File: config.mk
export PLATFORM = asap7
export DESIGN_NAME = top_terms_bus_arbiter_flat
export DESIGN_NICKNAME = d
export VERILOG_FILES = /design/src/rtl/top_terms_bus_arbiter_if.sv /design/src/rtl/top_terms_bus_arbiter.sv /design/src/flat_wrapper.sv
export SDC_FILE = /design/constraint.sdc
export NUM_CORES = 1
export LEC_CHECK = 0
export ABC_CLOCK_PERIOD_IN_PS = 230
export BUFFER_PORTS_ARGS = -buffer_cell BUFx4_ASAP7_75t_R
export CORE_ASPECT_RATIO = 1.4
export CORE_UTILIZATION = 45
export CORNER = BC
export DETAILED_ROUTE_END_ITERATION = 10
export GPL_TIMING_DRIVEN = 0
export PLACE_DENSITY_LB_ADDON = 0.2
export SETUP_SLACK_MARGIN = 10.0
export SLEW_MARGIN = 0
export SYNTH_ARGS = -nofsm -noshare
export SYNTH_HDL_FRONTEND = slang
export SYNTH_SLANG_ARGS = --single-unit
File: constraint.sdc
# times in ps, capacitances in fF
create_clock -name clk -period 230 [get_ports clk]
set_clock_uncertainty 10 [all_clocks]
set_input_delay 34.5 -clock clk [delete_from_list [all_inputs] [get_ports clk]]
set_output_delay 34.5 -clock clk [all_outputs]
set_load 2 [all_outputs]
File: src/rtl/top_terms_bus_arbiter_if.sv
// top_terms_bus_arbiter_if: request/grant and shared-bus signals of the round-robin bus arbiter
interface top_terms_bus_arbiter_if #(
  parameter int NREQ = 4,
  parameter int WIDTH = 32
);
  logic [NREQ-1:0] req;
  logic [NREQ-1:0] last;
  logic [NREQ-1:0] gnt;
  logic [NREQ*WIDTH-1:0] data;
  logic [WIDTH-1:0] bus_data;
  logic bus_valid;
  logic bus_last;
  logic bus_ready;
  logic busy;
  modport master(output req, last, data, bus_ready, input gnt, bus_data, bus_valid, bus_last, busy);
  modport slave(input req, last, data, bus_ready, output gnt, bus_data, bus_valid, bus_last, busy);
endinterface

File: src/rtl/top_terms_bus_arbiter.sv
// top_terms_bus_arbiter: round-robin arbiter granting locked bursts of up to MAXBEATS beats on a shared bus
module top_terms_bus_arbiter #(
  parameter int NREQ = 4,
  parameter int WIDTH = 32,
  parameter int MAXBEATS = 16
) (
  input logic clk,
  input logic rst_n,
  top_terms_bus_arbiter_if.slave bus
);
  localparam int IW = $clog2(NREQ);
  typedef enum logic {IDLE, XFER} state_t;
  state_t state;
  state_t state_d;
  logic [NREQ-1:0] gnt_q;
  logic [IW-1:0] g;
  logic [IW-1:0] rr_ptr;
  logic [IW-1:0] win;
  logic [7:0] beat_cnt;
  logic valid;
  logic fin;
  logic done;
  always_ff @(posedge clk) begin
    if (!rst_n) begin
      state <= IDLE;
      gnt_q <= '0;
      g <= '0;
      rr_ptr <= '0;
      beat_cnt <= '0;
    end else begin
      state <= state_d;
      if (state == IDLE && |bus.req) begin
        gnt_q <= NREQ'(1) << win;
        g <= win;
      end
      if (done) begin
        gnt_q <= '0;
        beat_cnt <= '0;
        rr_ptr <= (int'(g) == NREQ - 1) ? '0 : g + 1'b1;
      end else if (valid && bus.bus_ready) begin
        beat_cnt <= beat_cnt + 8'd1;
      end
    end
  end
  always_comb begin
    win = '0;
    for (int k = NREQ - 1; k >= 0; k--)
      if (bus.req[(int'(rr_ptr) + k) % NREQ]) win = IW'((int'(rr_ptr) + k) % NREQ);
    state_d = (state == IDLE) ? (|bus.req ? XFER : IDLE) : (done ? IDLE : XFER);
  end
  always_comb begin
    valid = (state == XFER) && bus.req[g];
    fin = valid && (bus.last[g] || beat_cnt == 8'(MAXBEATS - 1));
    done = fin && bus.bus_ready;
    bus.gnt = gnt_q;
    bus.busy = state == XFER;
    bus.bus_valid = valid;
    bus.bus_last = fin;
    bus.bus_data = (state == XFER) ? bus.data[int'(g)*WIDTH +: WIDTH] : '0;
  end
endmodule
File: src/flat_wrapper.sv
// flat-port wrapper written by rule: the top's interface ports become plain ports
module top_terms_bus_arbiter_flat 
#(
  parameter int NREQ = 4,
  parameter int WIDTH = 32,
  parameter int MAXBEATS = 16
)
  (clk, rst_n, bus_req, bus_last, bus_data, bus_bus_ready, bus_gnt, bus_bus_data, bus_bus_valid, bus_bus_last, bus_busy);
  top_terms_bus_arbiter_if #(.NREQ(NREQ), .WIDTH(WIDTH)) bus_i ();
  input logic clk;
  input logic rst_n;
  input wire logic [$bits(bus_i.req)-1:0] bus_req;
  input wire logic [$bits(bus_i.last)-1:0] bus_last;
  input wire logic [$bits(bus_i.data)-1:0] bus_data;
  input wire logic [$bits(bus_i.bus_ready)-1:0] bus_bus_ready;
  output wire logic [$bits(bus_i.gnt)-1:0] bus_gnt;
  output wire logic [$bits(bus_i.bus_data)-1:0] bus_bus_data;
  output wire logic [$bits(bus_i.bus_valid)-1:0] bus_bus_valid;
  output wire logic [$bits(bus_i.bus_last)-1:0] bus_bus_last;
  output wire logic [$bits(bus_i.busy)-1:0] bus_busy;
  assign bus_i.req = bus_req;
  assign bus_i.last = bus_last;
  assign bus_i.data = bus_data;
  assign bus_i.bus_ready = bus_bus_ready;
  assign bus_gnt = bus_i.gnt;
  assign bus_bus_data = bus_i.bus_data;
  assign bus_bus_valid = bus_i.bus_valid;
  assign bus_bus_last = bus_i.bus_last;
  assign bus_busy = bus_i.busy;
  top_terms_bus_arbiter #(.NREQ(NREQ), .WIDTH(WIDTH), .MAXBEATS(MAXBEATS)) u_core (.clk(clk), .rst_n(rst_n), .bus(bus_i));
endmodule
---- Word level (Yosys, flattened, before mapping) ----
Cells that the tools add are included.
cells by class
  add/subtract/negate cells ............... 5
  order comparisons ....................... 5
  equal/unequal tests ..................... 2
  shift operators ......................... 2
  muxes and demuxes ....................... 24
  bitwise logic cells ..................... 5
  reductions and logical operators ........ 11
operator list
  kind                                                 number
  indexed part select 128 x 8 -> 32 bit                1
  2-to-1 mux 32 bit                                    1
  binary-select mux 1 bit (select 2 bit)               6
  < comparator 3 x 4 -> 1 bit (second input constant)  3
  2-to-1 mux 1 bit                                     12
  2-to-1 mux 2 bit                                     5
  adder 8 x 1 -> 8 bit (second input constant)         1
  == test 8 x 4 -> 1 bit (second input constant)       1
  OR reduction 2 bit                                   4
  < comparator 2 x 3 -> 1 bit (second input constant)  2
  logical AND 1 bit                                    5
  adder 2 x 1 -> 2 bit (second input constant)         2
  adder 2 bit (second input constant)                  2
  OR reduction 4 bit                                   1
  << shifter 1 x 2 -> 4 bit (first input constant)     1
  bitwise AND 1 bit (first input constant)             3
  == test 2 x 1 -> 1 bit (second input constant)       1
  inverter 1 bit                                       2
  logical OR 1 bit                                     1
word-level totals
  register bits after elaboration ......... 17
  output and inout bits ................... 39
  word-level logic and storage cells ...... 59

---- Logic depth before layout (Yosys ltp) ----
Gate-level depths: netlist of run 1.
  depth after elaboration ................. 11
  gate-level depth with buffers ........... 8
  gate-level depth less buffers ........... 5

---- Worst setup path before layout of run 1 ----
Ideal clock, no wire load.
  kind .................................... flip-flop to output port
  from .................................... reg u_core.g[0]
  to ...................................... out bus_bus_data[18]
  arrival time ............................ 181.8 ps
  data required time ...................... 185.5 ps
  path slack .............................. 3.7 ps
  cell stages (with the launch flop) ...... 8
  cells stage by stage .................... DFFHQNx1 BUFx3 BUFx2 BUFx2 AND2x2 AO21x1 OR2x2 OA211x2
between the ends
  cells in the longest elaborated chain, start to end .. 2
ends and longest elaborated chain
  element                                RTL line                     text
  start, declared                        top_terms_bus_arbiter.sv:16  logic [IW-1:0] g;
  start signal, assigned                 top_terms_bus_arbiter.sv:34  g <= win;
  indexed part select 128 x 8 -> 32 bit  top_terms_bus_arbiter.sv:59  bus.bus_data = (state == XFER) ? bus.data[int'(g)*WIDTH +: WIDTH] : '0;
  2-to-1 mux 32 bit                      top_terms_bus_arbiter.sv:59
  end, declared                          flat_wrapper.sv:17           output wire logic [$bits(bus_i.bus_data)-1:0] bus_bus_data;
No other way between the ends.

---- Worst setup path in the final report of run 1 ----
  from .................................... reg u_core.g[0]
  to ...................................... out bus_bus_data[14]
The elaborated chain is that of the path after synthesis.

==> results of run 1 <==
==> routing by layer <==
layer  GRT usage (%)  vias to the layer above
M1                 -                     1536
M2             23.34                     1885
M3             24.74                      300
M4             4.205                      105
M5             5.813                        0
M6                 0                        0
M7                 0                        -
==> logic make-up (layout without fill, tap and decap cells) <==
logic type,count (synthesis),after routing,share of synthesized area [%]
AO/OA/AOI/OAI,135,135,40.76
flip-flops,17,17,14.62
XOR/XNOR,2,2,0.9458
AND/OR/NAND/NOR,130,130,33.79
buffers and inverters,47,238,9.888
==> flip-flops by register name (all words and copies together), names as in the netlist <==
name             flops
u_core.beat_cnt      8
u_core.g             2
u_core.bus.gnt       4
u_core.bus.busy      1
u_core.rr_ptr        2
==> final timing paths <==
path / from / endpoint / slack [ps] / cells past startpoint
worst max-delay path: u_core.g[0] / bus_bus_data[14] / -24 / 7
worst min-delay path: rst_n / u_core.bus.busy / 10 / 2
worst min register to register: u_core.beat_cnt[7] / u_core.beat_cnt[7] / 38 / 2
worst max register to register: u_core.g[0] / u_core.beat_cnt[2] / 8 / 9
==> placed cells by master, fill, tap and decap left out <==
cell type / synthesis / final
OAI22x1: 1 / 1
OR4x1: 3 / 3
NOR2x1: 1 / 1
OA21x2: 8 / 8
INVx5: 1 / 1
OR2x2: 35 / 35
INVx2: 0 / 1
AND3x1: 4 / 4
BUFx6f: 3 / 30
XOR2x2: 2 / 2
AND3x2: 2 / 2
AOI221x1: 1 / 1
BUFx2: 23 / 13
OR3x1: 8 / 8
OAI21x1: 8 / 8
BUFx4f: 0 / 1
BUFx3: 1 / 11
DFFHQNx1: 17 / 17
AND2x2: 70 / 66
AND2x4: 0 / 4
AO21x1: 68 / 68
BUFx12f: 1 / 6
AND4x1: 1 / 1
OA22x2: 2 / 2
BUFx4: 0 / 158
NAND2x1: 6 / 6
OA211x2: 47 / 47
INVx1: 18 / 17
==> power by group <==
part	internal (W)	leakage, nW	total [W]	switching (W)
Sequential	0.000118	2.78	0.000123	0.00000464
Combinational	0.000302	42.6	0.000458	0.000156
Clock	0.0000233	0.174	0.0000585	0.0000352
Total	0.000444	45.5	0.000640	0.000196
==> worst reg2reg max path, delay by kind of cell (launching register included) <==
family	cells	stage delay, ps
AOI/OAI and AO/OA	4	93
buffers and inverters	4	68
DFF	1	44
and+or+nand+nor	1	8
==> area by class of cell <==
class | count | area, um2
Clock buffer | 4 | 0.2916
Fill cell | 373 | 14.87
Inverter | 19 | 0.9040
Tap cell | 74 | 2.158
Buffer | 28 | 3.689
Sequential cell | 17 | 4.957
Timing Repair Buffer | 187 | 20.12
Multi-Input combinational cell | 267 | 25.84
==> metrics by stage <==
step / area, um2 / power [W] / utilization (%) / TNS (ps)
after CTS: 57.28 / 0.0006326 / 78.66 / -687.3
after global routing: 57.96 / 0.0006582 / 79.58 / -900.8
after floorplan: 33.94 / 0.0003771 / - / 0
final: 57.96 / 0.0006399 / 79.58 / -715.1
after detailed placement: 54.16 / 0.0005340 / 74.37 / -516.0
after global placement: 54.16 / 0.0005305 / 74.37 / -504.3
==> what timing repair did <==
action                                  CTS  global route
pin swaps                                 7             1
gates resized for setup                  75             6
setup buffers                             5             3
endpoints found under the setup margin   34            43
gates cloned                              1             1
==> flow_summary.json, run 1 <==
{
  "diodes": 0,
  "drtAntennaViolNets": 0,
  "vias": 3826,
  "via_per_inst": 6.419,
  "critPathKind": "reg -> out",
  "drtIter0Drc": 78,
  "grt_max_degree": 11,
  "final_hold_viol_count": 0,
  "synth_common_cells": "70 x AND2x2, 68 x AO21x1, 47 x OA211x2",
  "pre_cts_ws_ps": -22.73,
  "fin_crit_ps": 253.6,
  "highest_layer": "M5",
  "fmax_mhz": 3943,
  "finalMaxSlewViolations": 0,
  "grt_pass1_vias": 3755,
  "grt_setup_unrepaired": "yes",
  "port_buffers": 177,
  "synth_area_leaders": "AND2x2 18%, AO21x1 18%, OA211x2 16%, DFFHQNx1 15%, OR2x2 9.0%",
  "ys_ff_latch": 17,
  "cp.required_ps": 186,
  "cts_tree": "done",
  "synth.distinct_cells": 24,
  "crit_path_end_kind": "output port",
  "syn_nets": 470,
  "powerDensity_nw_per_um2": 11040,
  "areaGrowthSynthToFinish_pct": 70.89,
  "dpl.cell_count": 582,
  "period_share_pct": 110.3,
  "slowest_stage": "DFFHQNx1",
  "clk_latency_ps": 33,
  "hp-class": "in -> reg",
  "core_um2": 72.83,
  "max_cap_viol_count": 0,
  "instances_no_fill": 596,
  "wl_m3_um": 530,
  "arrival_ps": 209,
  "drt-pass1-iter-count": 3,
  "seq_area_frac_synth_pct": 14.62,
  "rows": 37,
  "drc": 0,
  "synthCells": 331,
  "finalWeightedCongestion": 0.5628,
  "ios": 178,
  "clk_pin_slew_ps": 21,
  "violations": "setup timing",
  "routed-wl-m4_um": 156,
  "cpPeakStageDelay_ps": 43,
  "ys_async_sr_fraction_pct": 0,
  "max_slew_margin_pct": 85.72,
  "cellLeakagePower_nw": 45.51,
  "root_buffer": "BUFx2",
  "ir_drop_v": 0.003113,
  "dp_hpwl_um": 946.5,
  "overflow": 0,
  "avgSynthCellArea_um2": 0.1025,
  "synth_area_um2": 33.91,
  "drt-m2-wl_um": 352,
  "fin_ws_ps": -23.63,
  "yosys.area.top_type": "AND2x2",
  "yosys_most_used_dff": "DFFHQNx1",
  "die_h_um": 12.27,
  "cts_sinks": 17,
  "grt_use_total_pct": 11.89,
  "cts_buffers": 3,
  "wire_per_inst_um": 1.919,
  "path_cells": "BUFx6f -> BUFx3 -> AND2x2 -> AO21x1 -> OR2x2 -> OA211x2 -> BUFx4",
  "start_util_pct": 46.57,
  "status": "finished, violations left",
  "critical_path.top_delay_family": "buffers and inverters",
  "die-area_um2": 114.6,
  "layout-drive-gt1-share_pct": 74.14,
  "fin_nets": 662,
  "routed_wl_um": 1144,
  "crit_fanout": 10,
  "worstSetupStartpointType": "flip-flop",
  "post-synth-top-count-cell": "AND2x2",
  "critPathBufInv": 3,
  "fin_hold_ws_ps": 9.680,
  "cts.path.max_buffers": 2,
  "grt_pass1_wl_um": 1769,
  "postCtsHoldBufs": 0,
  "die_w_um": 9.336,
  "tightest_slew_ps": 45.70,
  "synth_top_area_share_pct": 18.06,
  "setup_viol": 34,
  "yosysWarningCount": 1,
  "htree_num_levels": 1
}
Power figures use the tool's default switching activity.
==> run 2, diff against run 1 <==
ABC_CLOCK_PERIOD_IN_PS = 270   (was 230)
clock period = 270 ps   (was 230 ps; I/O delays follow)
==> run 2 against run 1 <==
Compared with the run above:
- the flow now finishes without violations
- wire length is 0.87% lower
- largest power group unchanged
- clock-buffer cell count stayed put
- critical path type unchanged
- clock power shrank 15%
- design area decreased by 1.2%
- sequential cell count stayed put
- via count fell by 0.21%
- largest cell class unchanged
==> flow_summary.json, run 2 (synthesis gave the netlist of run 1 again) <==
{
  "status": "complete, no violations",
  "fin_crit_ps": 261.7,
  "drc": 0,
  "die_w_um": 9.336,
  "final_hold_viol_count": 0,
  "r2r_start": "u_core.g[0]",
  "wire_per_inst_um": 1.912,
  "clk_latency_ps": 33,
  "clk_pin_slew_ps": 22,
  "drt-pass1-iter-count": 3,
  "use_m3_pct": 23.38,
  "grt_use_m4_pct": 3.635,
  "crit_path_end_kind": "output port",
  "setup_viol": 0,
  "postCtsHoldBufs": 0,
  "cts_sinks": 17,
  "period_share_pct": 96.93,
  "cts_buffers": 3,
  "htree_num_levels": 1,
  "ios": 178,
  "cts.path.max_buffers": 2,
  "fmax_mhz": 3821,
  "cp.required_ps": 220,
  "crit_fanout": 7,
  "grt_pass1_vias": 3867,
  "slowest_stage": "DFFHQNx1",
  "final_core_utilization_pct": 78.62,
  "use_m2_pct": 23.90,
  "globalRoute.busiestLayer": "M2",
  "rows": 37,
  "dp_hpwl_um": 958.3,
  "fin_nets": 659,
  "vias": 3818,
  "critPathKind": "reg -> out",
  "largest_register_ffs": 8,
  "ir_drop_v": 0.002324,
  "setup_tns_ps": 0,
  "arrival_ps": 211,
  "areaGrowthSynthToFinish_pct": 68.83,
  "max_slew_margin_pct": 85.84,
  "finalWeightedCongestion": 0.5855,
  "crit_start": "u_core.g[0]",
  "die-area_um2": 114.6,
  "finalMaxSlewViolations": 0,
  "grt_setup_unrepaired": "yes",
  "grt_use_total_pct": 11.89,
  "tightest_slew_ps": 45.33,
  "grt_max_degree": 11,
  "worstSetupStartpointType": "flip-flop",
  "final_common_cell": "BUFx4",
  "drtIter0Drc": 64,
  "drtAntennaViolNets": 0,
  "overflow": 0,
  "diodes": 0,
  "root_buffer": "BUFx2",
  "cellLeakagePower_nw": 44.52,
  "min_from": "rst_n",
  "via_per_inst": 6.438,
  "grt_pass1_wl_um": 1785,
  "start_util_pct": 46.57,
  "hp-class": "in -> reg",
  "powerDensity_nw_per_um2": 9383,
  "cpPeakStageDelay_ps": 44,
  "max_cap_viol_count": 0,
  "path_cells": "BUFx6f -> BUFx12f -> BUFx12f -> AND2x4 -> AO21x1 -> OR2x2 -> OA211x2 -> BUFx6f",
  "port_buffers": 177,
  "cts_tree": "done",
  "die_h_um": 12.27,
  "routed_wl_um": 1134,
  "p_total_w": 0.0005372,
  "final_cell_mix": "160 x BUFx4, 68 x AO21x1, 67 x AND2x2, 47 x OA211x2, 35 x OR2x2",
  "regMostFlops": "u_core.beat_cnt",
  "layout-drive-gt1-share_pct": 73.99,
  "core_um2": 72.83
}
run 2: per-layer routing:
metal | vias up | routed length [um]
M1 | 1530 | -
M2 | 1896 | 351
M3 | 293 | 501
M4 | 99 | 149
M5 | 0 | 131
M6 | 0 | 0
M7 | - | 0
run 2: layout make-up:
| type | instances | area, um2 |
|---|---|---|
| Timing Repair Buffer | 184 | 19.57 |
| Buffer | 28 | 3.601 |
| Inverter | 19 | 0.9040 |
| Clock buffer | 4 | 0.2916 |
| Tap cell | 74 | 2.158 |
| Fill cell | 376 | 15.57 |
| Multi-Input combinational cell | 267 | 25.78 |
| Sequential cell | 17 | 4.957 |
run 2: stage by stage:
| stage | cell area, um2 | hold slack (ps) | std cells | worst slack (ps) |
|---|---|---|---|---|
| after floorplan | 33.91 | 30.73 | 331 | 37.65 |
| after global placement | 54.14 | 36.45 | 582 | 6.712 |
| after detailed placement | 54.14 | 37.21 | 582 | 5.319 |
| after CTS | 56.31 | 15.34 | 592 | 7.182 |
| after global routing | 57.26 | 15.04 | 593 | 2.376 |
| final | 57.26 | 16.01 | 593 | 8.296 |
run 2: report_power, final:
| group | switching, W | internal (W) | total (W) |
|---|---|---|---|
| Sequential | 0.00000399 | 0.000101 | 0.000105 |
| Combinational | 0.000132 | 0.000251 | 0.000383 |
| Clock | 0.0000297 | 0.0000198 | 0.0000495 |
| Total | 0.000165 | 0.000372 | 0.000537 |
run 2: path summary, 6_finish.rpt:
check	slack, ps	endpoint	depth (start not counted)
min reg2reg	38	u_core.beat_cnt[7]	2
max	8	bus_bus_data[26]	8
max reg2reg	47	u_core.beat_cnt[7]	8
min	16	u_core.bus.busy	2
run 2: repair_timing:
action / 4_1_cts / 5_1_grt
setup endpoints to repair: 33 / 32
pin swaps: 1 / 7
setup buffers: 6 / 0
gates resized for setup: 49 / 25
gates cloned: 0 / 1
run 2: critical path, delay by kind of cell, from the launching register on:
family / cells / cell delay [ps]
buf+inv: 4 / 60
simple gates: 2 / 28
flops: 1 / 44
compound gates: 2 / 44
==> run 3, diff against run 2 <==
CORE_UTILIZATION = 42   (was 45)
==> run 3 against run 2 <==
Compared with the run above:
- power is 2.5% higher
- core utilization shrank 5.2 points
- wire length grew 2.1%
- maximum frequency decreased by 0.24%
==> flow_summary.json, run 3 (synthesis gave the netlist of run 1 again) <==
{
  "drtAntennaViolNets": 0,
  "htree_num_levels": 1,
  "powerDensity_nw_per_um2": 9426,
  "largest_register_ffs": 8,
  "root_buffer": "BUFx2",
  "areaGrowthSynthToFinish_pct": 72.23,
  "finalMaxSlewViolations": 0,
  "cts_tree": "done",
  "tightest_slew_ps": 42.46,
  "crit_fanout": 5,
  "drt-pass1-iter-count": 4,
  "postCtsHoldBufs": 0,
  "cts.path.max_buffers": 2,
  "die-area_um2": 121.2,
  "finalWeightedCongestion": 0.5601,
  "die_h_um": 12.63,
  "max_slew_margin_pct": 86.73,
  "overflow": 0,
  "cts_sinks": 17,
  "setup_tns_ps": 0,
  "fin_crit_ps": 262.3,
  "final_common_cell": "BUFx4",
  "setup_viol": 0,
  "cp.required_ps": 220,
  "grt_use_total_pct": 11.17,
  "final_hold_viol_count": 0,
  "via_per_inst": 6.372,
  "cpPeakStageDelay_ps": 43,
  "final_cell_mix": "148 x BUFx4, 68 x AO21x1, 61 x AND2x2, 47 x OA211x2, 36 x BUFx6f",
  "grt_pass1_wl_um": 1745,
  "fin_nets": 661,
  "slowest_stage": "DFFHQNx1",
  "crit_top_cell": "BUFx6f",
  "arrival_ps": 212,
  "max_cap_viol_count": 0,
  "period_share_pct": 97.17,
  "rows": 39,
  "critPathBufInv": 4,
  "crit_path_end_kind": "output port",
  "fin_ws_ps": 7.654,
  "ios": 178,
  "worstSetupStartpointType": "flip-flop",
  "clk_latency_ps": 33,
  "drc": 0,
  "hp-class": "in -> reg",
  "port_buffers": 177,
  "diodes": 0,
  "vias": 3817,
  "routed_wl_um": 1158,
  "cellLeakagePower_nw": 46.17,
  "core_um2": 79.61,
  "die_w_um": 9.594,
  "path_cells": "BUFx6f -> BUFx6f -> BUFx6f -> AND2x4 -> AO21x1 -> OR2x2 -> OA211x2 -> BUFx6f",
  "critical_path.top_delay_family": "buffers and inverters",
  "start_util_pct": 42.60,
  "fmax_mhz": 3812,
  "pre_cts_ws_ps": 3.609,
  "grt_pass1_vias": 3841,
  "drtIter0Drc": 45,
  "grt_setup_unrepaired": "yes",
  "ir_drop_v": 0.002542,
  "regMostFlops": "u_core.beat_cnt",
  "grt_max_degree": 11,
  "cts_buffers": 3,
  "layout-drive-gt1-share_pct": 74.28,
  "critPathKind": "reg -> out",
  "wire_per_inst_um": 1.933,
  "dp_hpwl_um": 948.1,
  "clk_pin_slew_ps": 22,
  "status": "complete, no violations"
}
## run 3: through the flow
| stage | hold slack (ps) | area [um2] | util [%] | total power (W) | cells |
|---|---|---|---|---|---|
| final | 14.96 | 58.41 | 73.37 | 0.0005505 | 599 |
| after global placement | 36.48 | 54.25 | 68.15 | 0.0004525 | 586 |
| after detailed placement | 37.15 | 54.25 | 68.15 | 0.0004550 | 586 |
| after floorplan | 30.73 | 33.91 | - | 0.0003207 | 331 |
| after CTS | 14.67 | 56.91 | 71.48 | 0.0005307 | 599 |
| after global routing | 14.19 | 58.41 | 73.37 | 0.0005651 | 599 |
## run 3: path summary, 6_finish.rpt
| kind | start | to | slack (ps) | cells after the start |
|---|---|---|---|---|
| worst min-delay path | rst_n | u_core.bus.busy | 15 | 2 |
| worst min register to register | u_core.beat_cnt[7] | u_core.beat_cnt[7] | 38 | 2 |
| worst max-delay path | u_core.g[0] | bus_bus_data[17] | 8 | 8 |
| worst max register to register | u_core.g[0] | u_core.beat_cnt[2] | 40 | 10 |
## run 3: worst reg2reg max path, stage by stage (launching register included)
cell	delay, ps
DFFHQNx1	44
BUFx6f	18
BUFx6f	15
BUFx6f	13
NAND2x1	6
OA211x2	24
OA22x2	20
BUFx3	17
OA21x2	21
BUFx6f	16
OA211x2	27
## run 3: layer usage
metal  routed length (um)  GRT usage [%]
M7                      0              0
M6                      0              0
M5                    123          7.423
M4                    153          3.092
M3                    524          21.95
M2                    356          22.37
## run 3: area by class of cell
| class | instances | area [um2] |
|---|---|---|
| sequential | 17 | 4.957 |
| buffer | 28 | 3.485 |
| tap | 78 | 2.274 |
| clock buffer | 4 | 0.2916 |
| multi-input combinational | 267 | 26.13 |
| fill | 440 | 21.20 |
| inverter | 19 | 0.9185 |
| timing repair buffer | 186 | 20.35 |
## run 3: power breakdown
group	internal, W	leakage [nW]	switching [W]
registers	0.000101	2.78	0.00000389
clock network	0.0000198	0.174	0.0000310
logic	0.000259	43.2	0.000136
total	0.000380	46.2	0.000171
## run 3: repair_timing
item,4_1_cts,5_1_grt
pin swaps,2,20
endpoints found under the setup margin,33,33
resized for setup,68,38
gates cloned,2,0
setup buffers,7,0
